<file path="config.mk">
export PLATFORM = ihp-sg13g2
export DESIGN_NAME = brush_writer
export DESIGN_NICKNAME = d
export VERILOG_FILES = /design/src/rtl/brush_writer_pkg.sv /design/src/rtl/stamp_scanner.sv /design/src/rtl/brush_writer.sv
export SDC_FILE = /design/constraint.sdc
export NUM_CORES = 1
export LEC_CHECK = 0
export BUFFER_PORTS_ARGS = -buffer_cell sg13g2_buf_4
export CORE_UTILIZATION = 55
export CTS_BUF_LIST = sg13g2_buf_4 sg13g2_buf_8
export DETAILED_ROUTE_END_ITERATION = 8
export PLACE_DENSITY = 0.75
export SKIP_CTS_REPAIR_TIMING = 1
export SLEW_MARGIN = 20
export SYNTH_ARGS = -nofsm -noshare
export SYNTH_HDL_FRONTEND = slang
export SYNTH_SLANG_ARGS = --single-unit
</file>
<file path="constraint.sdc">
create_clock -name clk -period 5.65 [get_ports clk]
set_clock_uncertainty 0.05 [all_clocks]
set_input_delay 0.2825 -clock clk [delete_from_list [all_inputs] [get_ports clk]]
set_output_delay 0.2825 -clock clk [all_outputs]
set_load 0.05 [all_outputs]
</file>
<file path="src/rtl/brush_writer_pkg.sv">
// Shared definitions for the pixel-store write engine: color codes,
// canvas geometry and the writer state encoding.
package brush_writer_pkg;

  localparam int COLOR_BITS  = 3;
  localparam int CANVAS_BITS = 7;
  localparam int CANVAS_SIZE = 128;

  localparam logic [COLOR_BITS-1:0] BLACK   = 3'd0;
  localparam logic [COLOR_BITS-1:0] RED     = 3'd1;
  localparam logic [COLOR_BITS-1:0] GREEN   = 3'd2;
  localparam logic [COLOR_BITS-1:0] YELLOW  = 3'd3;
  localparam logic [COLOR_BITS-1:0] BLUE    = 3'd4;
  localparam logic [COLOR_BITS-1:0] MAGENTA = 3'd5;
  localparam logic [COLOR_BITS-1:0] CYAN    = 3'd6;
  localparam logic [COLOR_BITS-1:0] WHITE   = 3'd7;
  // The canvas background; a cleared pixel reads back as this code.
  localparam logic [COLOR_BITS-1:0] ERASE   = BLACK;

  typedef enum logic [1:0] {
    ST_IDLE  = 2'd0,
    ST_STAMP = 2'd1,
    ST_CLEAR = 2'd2
  } brush_state_t;

endpackage

</file>
<file path="src/rtl/stamp_scanner.sv">
// Brush offset counter plus signed add-and-clip. Outputs describe the pixel
// that will be presented next, so the caller can register them directly.
module stamp_scanner #(
  parameter int RADIUS = 1,
  parameter int CBITS  = 7
) (
  input  logic               clk,
  input  logic               reset,
  input  logic               start,
  input  logic               step,
  input  logic [7:0]         cx,
  input  logic [7:0]         cy,
  output logic [2*CBITS-1:0] addr,
  output logic               in_range,
  output logic               last
);

  localparam logic signed [9:0] R     = 10'(RADIUS);
  localparam logic signed [9:0] LIMIT = 10'(2 ** CBITS);

  logic signed [9:0] dx_reg, dy_reg;
  logic signed [9:0] dx_next, dy_next;
  logic signed [9:0] px, py;

  always_comb begin
    dx_next = dx_reg;
    dy_next = dy_reg;
    if (start) begin
      dx_next = -R;
      dy_next = -R;
    end else if (step) begin
      if (dx_reg == R) begin
        dx_next = -R;
        dy_next = dy_reg + 10'sd1;
      end else begin
        dx_next = dx_reg + 10'sd1;
      end
    end
  end

  always_ff @(posedge clk or negedge reset) begin
    if (!reset) begin
      dx_reg <= '0;
      dy_reg <= '0;
    end else begin
      dx_reg <= dx_next;
      dy_reg <= dy_next;
    end
  end

  // Coordinates are zero-extended before the add so an edge stamp goes
  // negative and is clipped rather than wrapping to the far side.
  assign px       = $signed({2'b00, cx}) + dx_next;
  assign py       = $signed({2'b00, cy}) + dy_next;
  assign in_range = (px >= 10'sd0) && (px < LIMIT) && (py >= 10'sd0) && (py < LIMIT);
  assign addr     = {py[CBITS-1:0], px[CBITS-1:0]};
  assign last     = (dx_reg == R) && (dy_reg == R);

endmodule

</file>
<file path="src/rtl/brush_writer.sv">
// Serializes brush stamps and canvas clears into one pixel write per clock
// on the pixel RAM write port.
module brush_writer
  import brush_writer_pkg::*;
#(
  parameter int RADIUS = 1,
  parameter int CBITS  = CANVAS_BITS
) (
  input  logic                  clk,
  input  logic                  reset,
  input  logic                  brush,
  input  logic                  clear,
  input  logic [COLOR_BITS-1:0] newColor,
  input  logic [7:0]            wx,
  input  logic [7:0]            wy,
  output logic                  ready,
  output logic                  wr_en,
  output logic [2*CBITS-1:0]    wr_addr,
  output logic [COLOR_BITS-1:0] wr_data
);

  brush_state_t          state_reg;
  logic                  ready_reg, wr_en_reg;
  logic [2*CBITS-1:0]    wr_addr_reg;
  logic [COLOR_BITS-1:0] wr_data_reg;

  logic [7:0]            cx_reg, cy_reg;
  logic [COLOR_BITS-1:0] color_reg;
  logic [7:0]            last_x_reg, last_y_reg;
  logic [COLOR_BITS-1:0] last_color_reg;
  logic                  last_valid_reg;

  logic                  duplicate, brush_go, scan_start, scan_step;
  logic [7:0]            base_x, base_y;
  logic [2*CBITS-1:0]    scan_addr;
  logic                  scan_in_range, scan_last;

  assign duplicate  = last_valid_reg && (wx == last_x_reg) && (wy == last_y_reg)
                      && (newColor == last_color_reg);
  assign brush_go   = brush && !clear && !duplicate;
  assign scan_start = (state_reg == ST_IDLE) && brush_go;
  assign scan_step  = (state_reg == ST_STAMP) && !scan_last;
  // The first stamp pixel is computed straight from the request inputs.
  assign base_x     = (state_reg == ST_IDLE) ? wx : cx_reg;
  assign base_y     = (state_reg == ST_IDLE) ? wy : cy_reg;

  stamp_scanner #(
    .RADIUS (RADIUS),
    .CBITS  (CBITS)
  ) u_scanner (
    .clk      (clk),
    .reset    (reset),
    .start    (scan_start),
    .step     (scan_step),
    .cx       (base_x),
    .cy       (base_y),
    .addr     (scan_addr),
    .in_range (scan_in_range),
    .last     (scan_last)
  );

  always_ff @(posedge clk or negedge reset) begin
    if (!reset) begin
      state_reg      <= ST_IDLE;
      ready_reg      <= 1'b1;
      wr_en_reg      <= 1'b0;
      wr_addr_reg    <= '0;
      wr_data_reg    <= '0;
      cx_reg         <= '0;
      cy_reg         <= '0;
      color_reg      <= '0;
      last_x_reg     <= '0;
      last_y_reg     <= '0;
      last_color_reg <= '0;
      last_valid_reg <= 1'b0;
    end else begin
      case (state_reg)
        ST_IDLE: begin
          if (clear) begin
            state_reg   <= ST_CLEAR;
            ready_reg   <= 1'b0;
            wr_en_reg   <= 1'b1;
            wr_addr_reg <= '0;
            wr_data_reg <= ERASE;
          end else if (brush_go) begin
            state_reg   <= ST_STAMP;
            ready_reg   <= 1'b0;
            cx_reg      <= wx;
            cy_reg      <= wy;
            color_reg   <= newColor;
            wr_en_reg   <= scan_in_range;
            wr_addr_reg <= scan_addr;
            wr_data_reg <= newColor;
          end
        end
        ST_STAMP: begin
          if (scan_last) begin
            state_reg      <= ST_IDLE;
            ready_reg      <= 1'b1;
            wr_en_reg      <= 1'b0;
            last_x_reg     <= cx_reg;
            last_y_reg     <= cy_reg;
            last_color_reg <= color_reg;
            last_valid_reg <= 1'b1;
          end else begin
            wr_en_reg   <= scan_in_range;
            wr_addr_reg <= scan_addr;
            wr_data_reg <= color_reg;
          end
        end
        ST_CLEAR: begin
          // wr_addr doubles as the clear address counter.
          if (wr_addr_reg == '1) begin
            state_reg      <= ST_IDLE;
            ready_reg      <= 1'b1;
            wr_en_reg      <= 1'b0;
            last_valid_reg <= 1'b0;
          end else begin
            wr_addr_reg <= wr_addr_reg + 1'b1;
          end
        end
        default: begin
          state_reg <= ST_IDLE;
          ready_reg <= 1'b1;
          wr_en_reg <= 1'b0;
        end
      endcase
    end
  end

  assign ready   = ready_reg;
  assign wr_en   = wr_en_reg;
  assign wr_addr = wr_addr_reg;
  assign wr_data = wr_data_reg;

endmodule
</file>
<file path="ihp-sg13g2_excerpts/config.mk">
# Excerpt of ihp-sg13g2/config.mk
# The design's config.mk overrides what is set with ?=.
export DONT_USE_CELLS += \
sg13g2_lgcp_1 \
sg13g2_sighold \
sg13g2_slgcp_1 \
sg13g2_dfrbp_2
export CORE_MARGIN ?= 17.5
export PLACE_DENSITY ?= 0.65
export MIN_ROUTING_LAYER    ?= Metal2
export MAX_ROUTING_LAYER    ?= Metal5
</file>
<file path="ihp-sg13g2_excerpts/tech.lef">
# Excerpt of ihp-sg13g2/lef/sg13g2_tech.lef
LAYER Metal2
  TYPE ROUTING ;
  DIRECTION VERTICAL ;
  PITCH 0.48 ;
  WIDTH 0.20 ;
END Metal2
LAYER Metal3
  TYPE ROUTING ;
  DIRECTION HORIZONTAL ;
  PITCH 0.42 ;
  WIDTH 0.20 ;
END Metal3
LAYER Metal4
  TYPE ROUTING ;
  DIRECTION VERTICAL ;
  PITCH 0.48 ;
  WIDTH 0.20 ;
END Metal4
LAYER Metal5
  TYPE ROUTING ;
  DIRECTION HORIZONTAL ;
  PITCH 0.42 ;
  WIDTH 0.20 ;
END Metal5
# Excerpt of ihp-sg13g2/lef/sg13g2_stdcell.lef
SITE CoreSite
  CLASS CORE ;
  SIZE 0.48 BY 3.78 ;
END CoreSite
</file>
<file path="ihp-sg13g2_excerpts/setRC.tcl">
# Excerpt of ihp-sg13g2/setRC.tcl
# kohm/um and pF/um, for estimates until the routed wires are extracted.
set_layer_rc -layer Metal2 -resistance 2.53519E-03 -capacitance 1.69121E-04
set_layer_rc -layer Metal3 -resistance 1.54329E-03 -capacitance 1.82832E-04
set_layer_rc -layer Metal4 -resistance 6.31424E-04 -capacitance 1.66454E-04
set_layer_rc -layer Metal5 -resistance 6.84051E-04 -capacitance 8.57431E-05
set_wire_rc -signal -resistance 2.07259E-03 -capacitance 1.73072E-04
set_wire_rc -clock -resistance 2.48603E-03 -capacitance 1.44812E-04
</file>
<file path="ihp-sg13g2_excerpts/cells.lib">
/* Parts of the Liberty data used for synthesis and timing (excerpt, values as in the source).
   Cells: for some kinds of gate, the type with the most total area after synthesis (run 1). It also
   covers part of the worst setup path after layout (run 1). Delay tables are given for some arcs of
   that path, cut to the rows and columns near its slews and loads. Other cells, attributes and
   tables are omitted. */
/* ihp-sg13g2/lib/sg13g2_stdcell_typ_1p20V_25C.lib */
library (sg13g2_stdcell_typ_1p20V_25C) {
  delay_model : table_lookup;
  capacitive_load_unit (1,pf);
  leakage_power_unit : "1pW";
  time_unit : "1ns";
  voltage_unit : "1V";
  nom_temperature : 25;
  nom_voltage : 1.2;
  operating_conditions (sg13g2_stdcell_typ_1p20V_25C) {
    process : 1;
    temperature : 25;
    voltage : 1.2;
  }
  lu_table_template (TIMING_DELAY_7x7ds1) {
    variable_1 : input_net_transition;
    variable_2 : total_output_net_capacitance;
  }
  cell (sg13g2_dfrbpq_1) {
    area : 48.9888;
    cell_leakage_power : 510.516;
    pin (Q) {
      direction : "output";
      function : "IQ";
      timing () {
        related_pin : "CLK";
        timing_sense : non_unate;
        timing_type : rising_edge;
        cell_fall (TIMING_DELAY_7x7ds1) {
          index_1 ("0.0186, 0.0966");
          index_2 ("0.001, 0.0234");
          values ( \
            "0.154285, 0.209118", \
            "0.191894, 0.246853" \
          );
        }
      }
    }
    pin (CLK) {
      direction : "input";
      capacitance : 0.00276968;
    }
    pin (D) {
      direction : "input";
      capacitance : 0.00141962;
    }
    pin (RESET_B) {
      direction : "input";
      capacitance : 0.00508666;
    }
    ff (IQ,IQN) {
      clear : "RESET_B'";
      clocked_on : "CLK";
      next_state : "D";
    }
  }
  cell (sg13g2_mux2_1) {
    area : 18.144;
    cell_leakage_power : 246.339;
    pin (X) {
      direction : "output";
      function : "(!S*A0)+(S*A1)";
    }
    pin (A0) {
      direction : "input";
      capacitance : 0.00278055;
    }
    pin (A1) {
      direction : "input";
      capacitance : 0.00288461;
    }
    pin (S) {
      direction : "input";
      capacitance : 0.00505031;
    }
  }
  cell (sg13g2_nand2_1) {
    area : 7.2576;
    cell_leakage_power : 81.2456;
    pin (Y) {
      direction : "output";
      function : "!(A*B)";
    }
    pin (A) {
      direction : "input";
      capacitance : 0.00288593;
    }
    pin (B) {
      direction : "input";
      capacitance : 0.00297812;
    }
  }
  cell (sg13g2_nand3_1) {
    area : 9.072;
    pin (Y) {
      direction : "output";
      function : "!(A*B*C)";
      timing () {
        related_pin : "C";
        timing_sense : negative_unate;
        timing_type : combinational;
        cell_rise (TIMING_DELAY_7x7ds1) {
          index_1 ("0.0186, 0.0966, 0.174");
          index_2 ("0.001, 0.0234");
          values ( \
            "0.0313866, 0.0958941", \
            "0.0617536, 0.139592", \
            "0.0792797, 0.175198" \
          );
        }
      }
    }
    pin (A) {
      direction : "input";
      capacitance : 0.00287977;
    }
    pin (B) {
      direction : "input";
      capacitance : 0.00300949;
    }
    pin (C) {
      direction : "input";
      capacitance : 0.00297917;
    }
  }
  cell (sg13g2_nor4_2) {
    area : 21.7728;
    pin (Y) {
      direction : "output";
      function : "!(A+B+C+D)";
      timing () {
        related_pin : "B";
        timing_sense : negative_unate;
        timing_type : combinational;
        cell_rise (TIMING_DELAY_7x7ds1) {
          index_1 ("0.0966, 0.174, 0.3294");
          index_2 ("0.001, 0.0468");
          values ( \
            "0.131772, 0.407908", \
            "0.148284, 0.429142", \
            "0.171035, 0.469407" \
          );
        }
      }
    }
    pin (A) {
      direction : "input";
      capacitance : 0.00575888;
    }
    pin (B) {
      direction : "input";
      capacitance : 0.00571716;
    }
    pin (C) {
      direction : "input";
      capacitance : 0.00567206;
    }
    pin (D) {
      direction : "input";
      capacitance : 0.00553397;
    }
  }
  cell (sg13g2_o21ai_1) {
    area : 9.072;
    cell_leakage_power : 126.64;
    pin (Y) {
      direction : "output";
      function : "!((A1+A2)*B1)";
      timing () {
        related_pin : "A1";
        timing_sense : negative_unate;
        timing_type : combinational;
        cell_rise (TIMING_DELAY_7x7ds1) {
          index_1 ("0.0966, 0.174");
          index_2 ("0.001, 0.0234, 0.039");
          values ( \
            "0.0953483, 0.256032, 0.363672", \
            "0.113884, 0.283765, 0.391799" \
          );
        }
      }
    }
    pin (A1) {
      direction : "input";
      capacitance : 0.00337155;
    }
    pin (A2) {
      direction : "input";
      capacitance : 0.0033406;
    }
    pin (B1) {
      direction : "input";
      capacitance : 0.00320963;
    }
  }
  cell (sg13g2_xnor2_1) {
    area : 14.5152;
    cell_leakage_power : 194.767;
    pin (Y) {
      direction : "output";
      function : "!(A^B)";
    }
    pin (A) {
      direction : "input";
      capacitance : 0.00562179;
    }
    pin (B) {
      direction : "input";
      capacitance : 0.00508831;
    }
  }
}
</file>
# ---- Use of the excerpt's cells after synthesis (run 1)
# cell n total_area_um2
set synth_cell_usage {}
lappend synth_cell_usage {dfrbpq_1 80 3919.1}
lappend synth_cell_usage {mux2_1 49 889.1}
lappend synth_cell_usage {o21ai_1 54 489.9}
lappend synth_cell_usage {xnor2_1 30 435.5}
lappend synth_cell_usage {nand2_1 44 319.3}
lappend synth_cell_usage {nand3_1 21 190.5}
lappend synth_cell_usage {nor4_2 6 130.6}
lappend synth_cell_usage {{types not in the excerpt (29)} 299 2956.8}
lappend synth_cell_usage {{all cells} 583 9330.8}

# ---- Slew, load and delay along the final worst setup path (run 1)
# Extracted parasitics: loads include the wires, and delays are computed at the effective capacitance, not at the whole load.
dict set report layout_path_start {
  path_type {register to register}
  launch_clk_at_ns 0.3343
}
# cell pins edges wire_delay_in_ns input_transition_ns load_cap_pF cell_delay_ns t_out_ns
set layout_path_arcs {}
lappend layout_path_arcs {dfrbpq_1 {CLK -> Q} {rise -> fall} 0.0000 0.0340 0.0123 0.1892 0.5236}
lappend layout_path_arcs {xor2_1 {B -> X} {fall -> fall} 0.0001 0.0460 0.0147 0.1294 0.6531}
lappend layout_path_arcs {nor4_2 {B -> Y} {fall -> rise} 0.0003 0.1050 0.0092 0.1830 0.8363}
lappend layout_path_arcs {nand3_1 {C -> Y} {rise -> fall} 0.0001 0.1396 0.0096 0.1484 0.9848}
lappend layout_path_arcs {o21ai_1 {A1 -> Y} {fall -> rise} 0.0001 0.1184 0.0278 0.2941 1.2790}
lappend layout_path_arcs {buf_1 {A -> X} {rise -> rise} 0.0002 0.2986 0.0455 0.2572 1.5364}
lappend layout_path_arcs {nand3_1 {A -> Y} {rise -> fall} 0.0008 0.1910 0.0179 0.2168 1.7541}
lappend layout_path_arcs {nand4_1 {B -> Y} {fall -> rise} 0.0002 0.1896 0.0097 0.1173 1.8716}
lappend layout_path_arcs {nand4_1 {C -> Y} {rise -> fall} 0.0002 0.0869 0.0248 0.2940 2.1657}
lappend layout_path_arcs {o21ai_1 {A2 -> Y} {fall -> rise} 0.0003 0.2938 0.0075 0.1907 2.3567}
lappend layout_path_arcs {nand3_1 {B -> Y} {rise -> fall} 0.0000 0.1445 0.0087 0.1421 2.4989}
lappend layout_path_arcs {nand3_1 {C -> Y} {fall -> rise} 0.0001 0.1062 0.0037 0.0737 2.5727}
lappend layout_path_arcs {nand4_1 {C -> Y} {rise -> fall} 0.0000 0.0514 0.0042 0.1158 2.6886}
lappend layout_path_arcs {nand2_1 {B -> Y} {fall -> rise} 0.0000 0.1220 0.0028 0.0639 2.7524}
dict set report layout_path_end {
  arrival_time_ns 2.7525
  required_ns 5.8139
  path_slack_ns 3.0614
}

==> results of run 1 <==
[placed cells by master (no fill, tap or decap), drive strengths merged]
cell type | netlist | routed
a21o | 4 | 4
a21oi | 35 | 35
a221oi | 4 | 4
a22oi | 17 | 17
and2 | 18 | 18
and3 | 9 | 9
and4 | 4 | 4
buf | 45 | 88
dfrbpq | 80 | 80
inv | 27 | 27
mux2 | 49 | 49
nand2 | 46 | 46
nand2b | 8 | 8
nand3 | 21 | 21
nand3b | 5 | 5
nand4 | 11 | 11
nor2 | 37 | 37
nor2b | 12 | 12
nor3 | 13 | 13
nor4 | 12 | 12
o21ai | 54 | 54
or2 | 9 | 9
or3 | 3 | 3
or4 | 2 | 2
xnor2 | 30 | 30
xor2 | 28 | 28
[area by class of cell]
type	instances	share of cell area
flip-flops and latches	80	0.388
multi-input cells	431	0.478
repair buffers	71	0.0804
clock buffers	17	0.0388
inverters	27	0.0151
[per-layer routing]
layer,track usage,vias up,routed length (um)
Metal5,0,-,0
Metal4,0.000843,0,626
Metal3,0.145,128,7790
Metal2,0.221,1994,8670
Metal1,-,2160,-
[worst paths after layout]
check / to
setup / recovery: wr_en
hold / removal: last_y_reg[4]
setup reg to reg: wr_en
hold reg to reg: cy_reg[2]
max in group asynchronous: cx_reg[5]
min in group clk: cy_reg[7]
[power by group]
group          internal [mW]  switching (mW)
Combinational          0.433           0.621
Clock                  0.213           0.147
Sequential             0.993           0.101
Total                   1.64           0.868
[critical path, stage by stage (launching register included)]
cell and delay [ns]:
dfrbpq_1 0.19, xor2_1 0.13, nor4_2 0.18, nand3_1 0.15, o21ai_1 0.29, buf_1 0.26
nand3_1 0.22, nand4_1 0.12, nand4_1 0.29, o21ai_1 0.19, nand3_1 0.14, nand3_1 0.07
nand4_1 0.12, nand2_1 0.06
[synthesized netlist by cell type, drive strengths merged, types with 18 or more instances]
| cell type | instances | area [sq um] |
|---|---|---|
| dfrbpq | 80 | 3920 |
| o21ai | 54 | 490 |
| mux2 | 49 | 889 |
| nand2 | 46 | 341 |
| buf | 45 | 428 |
| nor2 | 37 | 283 |
| a21oi | 35 | 339 |
| xnor2 | 30 | 435 |
| xor2 | 28 | 406 |
| inv | 27 | 152 |
| nand3 | 21 | 191 |
| and2 | 18 | 163 |
[logic make-up (layout without fill, tap and decap cells)]
group	after synthesis	after routing	synth area share
XOR/XNOR	58	58	0.0902
flip-flops	80	80	0.420
AO/OA/AOI/OAI	114	114	0.120
AND/OR/NAND/NOR	210	210	0.212
buffers and inverters	72	115	0.0622
multiplexers	49	49	0.0953
[through the flow]
stage                     setup slack (ns)   util  hold slack (ns)
after floorplan                       3.59      -            0.220
after global routing                  2.81  0.607           0.0465
after detailed placement              2.93  0.583            0.251
after global placement                3.05  0.583            0.245
after CTS                             3.08  0.607           0.0703
final                                 3.06  0.607           0.0827
==> impl_metrics.tcl, run 1 <==
set metrics [dict create \
    status "complete, but fails checks" \
    violations "fanout limit" \
    io_buffers 41 \
    die_x_um 165 \
    powerDensity_mw_per_mm2 248 \
    critPathKind "reg -> reg" \
    ys_warn_count 1 \
    end_kind "flip-flop" \
    overflow 0 \
    nWellTaps 0 \
    grt_max_degree 17 \
    grt_pass1_wl_um 27700 \
    clk_pin_slew_ns 0.03 \
    slew_headroom 0.829 \
    synth-seq-area-share 0.420 \
    drive_above_1_share 0.121 \
    cts_buffers 17 \
    synth_flop_cell "dfrbpq_1" \
    reg2reg_depth 13 \
    yosys_register_bits 80 \
    synth_cell_type_count 36 \
    synth_nets 606 \
    multi_input_area_sq_mm 0.00483 \
    cts_sinks 80 \
    largest_reg_flops 14 \
    dp_cells 609 \
    synth_area_sq_mm 0.00933 \
    rsz0062_at_grt "no" \
    viasPerCell 6.84 \
    die_h_um 165 \
    drt_wl_total_um 17100 \
    postSynthCellCount 583 \
    worstPathArrival_ns 2.75 \
    wire_per_inst_um 27.3 \
    n_fill_cell 831 \
    cp_data_required_time_ns 5.81 \
    vias 4282 \
    ant_nets 0 \
    hpwl_um 13600 \
    regToRegSetupSlack_ns 3.06 \
    timing.setup.tns_ns 0 \
    stdcell_count 626 \
    cp-start-kind "flip-flop" \
    drtIter0Drc 248 \
    cp_max_fo 8 \
    coreArea_sq_mm 0.0167 \
    clk_latency_ns 0.34 \
    fin_nets 651 \
    setup_viol 0 \
    hold_violations 0 \
    worstSetupStartpoint "last_x_reg[5]" \
    routabilityCongestion 0.498 \
    antenna_cells 0 \
    syn_to_final_growth_pct 8.32 \
    clockBufferDepth 2 \
    r2r_start "last_x_reg[5]" \
    antenna_found_initial 0 \
    start_util 0.560 \
    min_path_type "in -> async" \
    clock-root-buffer "buf_4" \
    placed_area_sq_mm 0.00972 \
    row_count 34 \
    vdd_drop_max_v 0.00425 \
    drv_slew 0 \
    design_area_sq_mm 0.0101 \
    worst_pin_slew_ns 0.428 \
    period_minus_slack_ns 2.59 \
    die_area_sq_mm 0.0273 \
    avgSynthCellArea_sq_um 16.0 \
    first_global_vias 4327 \
    final-seq-area_sq_mm 0.00392 \
    drv_fanout 1 \
    cts_tree "built" \
    remaining_drc_errors 0 \
    drv_cap 0 \
    power_mw 2.51 \
    period_share 0.458 \
    max_freq_mhz 386 \
    ios 42 \
    cts_max_level 4 \
    dr.pass1.iters 5 \
    leakagePower_nw 478 \
    grtUsageTotal 0.0897 \
]
(Power assumes the default switching activity.)
==> run 2, diff against run 1 <==
--- a/config.mk
+++ b/config.mk
@@ -5,11 +5,12 @@
 export SDC_FILE = /design/constraint.sdc
 export NUM_CORES = 1
 export LEC_CHECK = 0
+export ABC_AREA = 1
 export BUFFER_PORTS_ARGS = -buffer_cell sg13g2_buf_4
 export CORE_UTILIZATION = 55
 export CTS_BUF_LIST = sg13g2_buf_4 sg13g2_buf_8
 export DETAILED_ROUTE_END_ITERATION = 8
-export PLACE_DENSITY = 0.75
+export PLACE_DENSITY = 0.76
 export SKIP_CTS_REPAIR_TIMING = 1
 export SLEW_MARGIN = 20
 export SYNTH_ARGS = -nofsm -noshare
==> constraint.sdc (replaced) <==
create_clock -name clk -period 2.65 [get_ports clk]
set_clock_uncertainty 0.05 [all_clocks]
set_input_delay 0.1325 -clock clk [delete_from_list [all_inputs] [get_ports clk]]
set_output_delay 0.1325 -clock clk [all_outputs]
set_load 0.05 [all_outputs]
==> impl_metrics.tcl, run 2 <==
set metrics [dict create \
    status "complete, but fails checks" \
    violations "fanout limit" \
    synth_area_sq_mm 0.00852 \
    synth_compound_area_frac 0.134 \
    largest_reg_flops 14 \
    coreArea_sq_mm 0.0150 \
    synthTopCellsByArea "dfrbpq_1 46%, nor2_1 8.3%, nand2_1 6.9%" \
    synth_flop_cell "dfrbpq_1" \
    cp_data_required_time_ns 2.80 \
    hpwl_um 12800 \
    grtUsageTotal 0.0888 \
    cp_top_family "simple AND/OR/NAND/NOR gates" \
    drv_cap 0 \
    drt_wl_total_um 16500 \
    cp_max_fo 8 \
    routabilityCongestion 0.485 \
    multi_input_area_sq_mm 0.00397 \
    ant_nets 0 \
    vias 4215 \
    vdd_drop_max_v 0.00787 \
    powerDensity_mw_per_mm2 506 \
    hold_violations 0 \
    place_worst_setup_slack_ns 0.333 \
    synth_comb_area_leader "simple AND/OR/NAND/NOR gates" \
    slew_headroom 0.857 \
    dr.pass1.iters 4 \
    syn_to_final_growth_pct 16.5 \
    ios 42 \
    clockBufferDepth 2 \
    placed_area_sq_mm 0.00920 \
    avgSynthCellArea_sq_um 13.8 \
    synthMuxAreaShare 0.00213 \
    overflow 0 \
    drv_fanout 1 \
    cp_slowest_cell "dfrbpq_1" \
    clock-root-buffer "buf_4" \
    grt_max_degree 17 \
    yosys_register_bits 80 \
    die_h_um 159 \
    setup_viol 0 \
    cp-start-kind "flip-flop" \
    cts_buffers 17 \
    cts_tree "built" \
    worst_pin_slew_ns 0.360 \
    clk_latency_ns 0.34 \
    synth_most_common_cell "nor2_1" \
    wire_per_inst_um 23.2 \
    antenna_found_initial 0 \
    timing.setup.tns_ns 0 \
    period_minus_slack_ns 2.33 \
    synth_xor_area_frac 0.0477 \
    ys_warn_count 1 \
    nWellTaps 0 \
    io_buffers 41 \
    final-seq-area_sq_mm 0.00392 \
    crit_buf_inv 4 \
    antenna_cells 0 \
    fin_nets 737 \
    min_path_type "in -> reg" \
    die_area_sq_mm 0.0254 \
    cpPeakStageDelay_ns 0.25 \
    die_x_um 159 \
    synth_nets 640 \
    clk_pin_slew_ns 0.03 \
    synth-seq-area-share 0.460 \
    row_count 32 \
    drtIter0Drc 279 \
    path_common_cell "nor2_1" \
    max_freq_mhz 428 \
    cts_sinks 80 \
    viasPerCell 5.92 \
    yosys.area_share.simple 0.283 \
    first_global_vias 4121 \
    drive_above_1_share 0.147 \
    setup_slack_ns 0.316 \
    drv_slew 0 \
    worstPathArrival_ns 2.49 \
    cts_max_level 4 \
    synth_cell_type_count 31 \
    start_util 0.569 \
    synth_area_leader_cell "dfrbpq_1" \
    layout_common_cells "97 x nor2_1, 81 x nand2_1, 80 x dfrbpq_1" \
    n_fill_cell 736 \
    remaining_drc_errors 0 \
    synth_top_area_frac 0.460 \
    final_common_cell "nor2_1" \
    period_share 0.881 \
    yosys-top-cells-count "97 x nor2_1, 81 x nand2_1, 80 x dfrbpq_1" \
    critPathKind "reg -> reg" \
    rsz0062_at_grt "no" \
    end_kind "flip-flop" \
    design_area_sq_mm 0.00992 \
    leakagePower_nw 383 \
    path_cells "nand2_2 -> nor2_2 -> nand2_1 -> nor2_2 -> nand2_1 -> nor2_1 -> inv_1 -> nor2_1 -> inv_1 -> nor2_1 -> nand2_2 -> nor2_1 -> nand2_1 -> nor2_1 -> nand2_2 -> nand2_2 -> nand2_2 -> inv_4 -> buf_1 -> nor2_1 -> a22oi_1" \
    grt_pass1_wl_um 26000 \
    postSynthCellCount 617 \
]
[run 2: path summary, 6_finish.rpt]
check                      startpoint            end  slack, ns  cells after the start
min in group asynchronous       reset     wr_data[1]       0.31                      2
max                        wr_addr[0]     wr_addr[3]       0.32                     21
min reg2reg                 cy_reg[7]  last_y_reg[7]       0.24                      2
min                             clear   state_reg[1]       0.04                      3
max reg2reg                wr_addr[0]     wr_addr[3]       0.32                     21
max in group asynchronous       reset     wr_addr[5]       1.43                      5
[run 2: final cells by class]
class	instances	area share
multi-input combinational	437	0.400
clock buffer	17	0.0395
sequential	80	0.395
inverter	81	0.0461
timing repair buffer	97	0.119
[run 2: power by group]
| part | switching [mW] | internal, mW | total, mW |
|---|---|---|---|
| Sequential | 0.146 | 2.08 | 2.22 |
| Combinational | 1.26 | 0.755 | 2.02 |
| Clock | 0.320 | 0.455 | 0.775 |
[run 2: metal layers]
| layer | wire (um) | GRT usage | part of all wire | vias to the layer above |
|---|---|---|---|---|
| Metal5 | 0 | 0 | 0 | - |
| Metal4 | 648 | 0.00195 | 0.039 | 0 |
| Metal3 | 6940 | 0.138 | 0.42 | 110 |
| Metal2 | 8900 | 0.227 | 0.54 | 1888 |
| Metal1 | - | - | - | 2217 |
[run 2: cell families (layout without fill, tap and decap cells)]
logic type | count (synthesis) | after routing
and+or+nand+nor | 289 | 289
xor gates and xnor gates | 28 | 28
AOI/OAI and AO/OA | 119 | 119
muxes | 1 | 1
buffers and inverters | 100 | 195
DFF | 80 | 80
[run 2: worst min-delay path, stage by stage]
cell and delay [ns]:
buf_4 0.07, inv_1 0.09, o21ai_1 0.09
[run 2: per-stage QoR]
stage,utilization,cells,power (mW),hold slack (ns)
global placement,0.614,675,4.16,0.221
floorplan,-,617,3.66,0.180
CTS,0.641,692,5.01,-0.0809
detailed placement,0.614,675,4.23,0.223
global route,0.662,712,5.31,0.0171
finish,0.662,712,5.02,0.0362
==> run 3, diff against run 2 <==
--- a/config.mk
+++ b/config.mk
@@ -7,10 +7,10 @@
 export LEC_CHECK = 0
 export ABC_AREA = 1
 export BUFFER_PORTS_ARGS = -buffer_cell sg13g2_buf_4
-export CORE_UTILIZATION = 55
+export CORE_UTILIZATION = 34
 export CTS_BUF_LIST = sg13g2_buf_4 sg13g2_buf_8
 export DETAILED_ROUTE_END_ITERATION = 8
-export PLACE_DENSITY = 0.76
+export PLACE_DENSITY = 0.51
 export SKIP_CTS_REPAIR_TIMING = 1
 export SLEW_MARGIN = 20
 export SYNTH_ARGS = -nofsm -noshare
==> impl_metrics.tcl, run 3 (synthesis results as in run 2) <==
set metrics [dict create \
    largest_reg_flops 14 \
    drv_fanout 1 \
    vdd_drop_max_v 0.00626 \
    reg2reg_depth 21 \
    fin_nets 719 \
    violations "fanout limit" \
    path_cells "inv_1 -> nor2_1 -> nand3_1 -> and2_1 -> o21ai_1 -> nand2b_2 -> o21ai_1 -> nand2_1 -> nand2_2 -> nand2_2 -> nand2_2 -> nand2_2 -> nand2_2 -> nand2_2 -> nand2_2 -> nand2_2 -> nand2_2 -> nand2_2 -> nor2_2 -> nand2_2 -> a21oi_2" \
    end_kind "flip-flop" \
    min_path_type "in -> reg" \
    remaining_drc_errors 0 \
    dr.pass1.iters 4 \
    io_buffers 41 \
    path_common_cell "nand2_2" \
    crit_buf_inv 1 \
    slew_headroom 0.854 \
    worst_pin_slew_ns 0.365 \
    cp_slowest_cell "dfrbpq_1" \
    drv_slew 0 \
    p_int_mw 3.28 \
    stdcell_count 694 \
    final-seq-area_sq_mm 0.00392 \
    p_clk_frac 0.157 \
    drtIter0Drc 190 \
    drive_above_1_share 0.151 \
    grt_max_degree 17 \
    critPathKind "reg -> reg" \
    hold_violations 0 \
    die_area_sq_mm 0.0374 \
    rsz0062_at_grt "no" \
    cp.depth 21 \
    viasPerCell 5.80 \
    period_share 0.888 \
    period_minus_slack_ns 2.35 \
    cts_tree "built" \
    die_h_um 193 \
    timing.setup.tns_ns 0 \
    cpPeakStageDelay_ns 0.23 \
    coreArea_sq_mm 0.0245 \
    grtUsageTotal 0.0641 \
    overflow 0 \
    grt_pass1_wl_um 27000 \
    cts_buffers 17 \
    multi_input_area_sq_mm 0.00397 \
    holdWs_ns 0.0436 \
    cts_max_level 4 \
    cp_top_family "simple AND/OR/NAND/NOR gates" \
    power_switching_share 0.345 \
    hold_depth 3 \
    cp_data_required_time_ns 2.70 \
    max_freq_mhz 425 \
    ios 42 \
    n_fill_cell 1580 \
    clock-root-buffer "buf_8" \
    first_global_vias 4180 \
    leakagePower_nw 971 \
    powerDensity_mw_per_mm2 521 \
    die_x_um 193 \
    nWellTaps 0 \
    layout_common_cells "97 x nor2_1, 81 x nand2_1, 80 x dfrbpq_1" \
    switchingPower_mw 1.73 \
    final_common_cell "nor2_1" \
    worstPathArrival_ns 2.41 \
    clk_latency_ns 0.23 \
    cp-start-kind "flip-flop" \
    antenna_found_initial 0 \
    hpwl_um 13800 \
    wire_per_inst_um 24.3 \
    row_count 41 \
    clk_pin_slew_ns 0.03 \
    drv_cap 0 \
    p_comb_frac 0.399 \
    dp_cells 677 \
    routabilityCongestion 0.471 \
    setup_viol 0 \
    start_util 0.348 \
    vias 4024 \
    status "complete, but fails checks" \
    power_mw 5.01 \
    cp_max_fo 6 \
    cts_sinks 80 \
    clockBufferDepth 2 \
    syn_to_final_growth_pct 12.9 \
    drt_wl_total_um 16900 \
    p_seq_frac 0.444 \
    ant_nets 0 \
    antenna_cells 0 \
]
## run 3: changes by cell type in the layout (fill, tap and decap cells not counted), sizes merged
cell and change:
dlygate4sd3 -20, buf +2
## run 3: worst reg2reg max path, delay by kind of cell, from the launching register on
family	cells	stage delay, ns
flops	1	0.23
buf+inv	1	0.05
simple gates	17	1.48
compound gates	3	0.43
## run 3: path summary, 6_finish.rpt
check | start | endpoint | slack, ns
worst max register to register | state_reg[0] | wr_en | 0.30
worst max-delay path | state_reg[0] | wr_en | 0.30
worst min register to register | cy_reg[7] | last_y_reg[7] | 0.24
worst min-delay path | newColor[2] | color_reg[2] | 0.04
min in group asynchronous | reset | color_reg[2] | 0.07
max in group asynchronous | reset | wr_addr[6] | 1.76
## run 3: through the flow
step / setup WS, ns / instance area, sq um / utilization
after global placement: 0.392 / 9220 / 0.377
after CTS: 0.316 / 9620 / 0.393
after detailed placement: 0.336 / 9220 / 0.377
after global routing: 0.0489 / 9620 / 0.393
after floorplan: 0.611 / 8520 / -
final: 0.296 / 9620 / 0.393
## run 3: cell type report
class                      count  share of cell area
sequential                    80               0.407
multi-input combinational    437               0.413
inverter                      81              0.0475
clock buffer                  17              0.0417
timing repair buffer          79              0.0905
## run 3: power by group through the flow
stage / logic [mW] / registers (mW) / clock network (mW)
finish: 2.00 / 2.22 / 0.789
global route: 2.25 / 2.25 / 0.852
CTS: 2.03 / 2.22 / 0.807
detailed placement: 2.03 / 2.24 / 0
global placement: 1.99 / 2.23 / 0
floorplan: 1.26 / 2.40 / 0
## run 3: metal layers
layer / vias up / wire length (um) / track usage
Metal1: 2183 / - / -
Metal2: 1791 / 8820 / 0.153
Metal3: 50 / 7570 / 0.107
Metal4: 0 / 505 / 0.000951
Metal5: - / 0 / 0
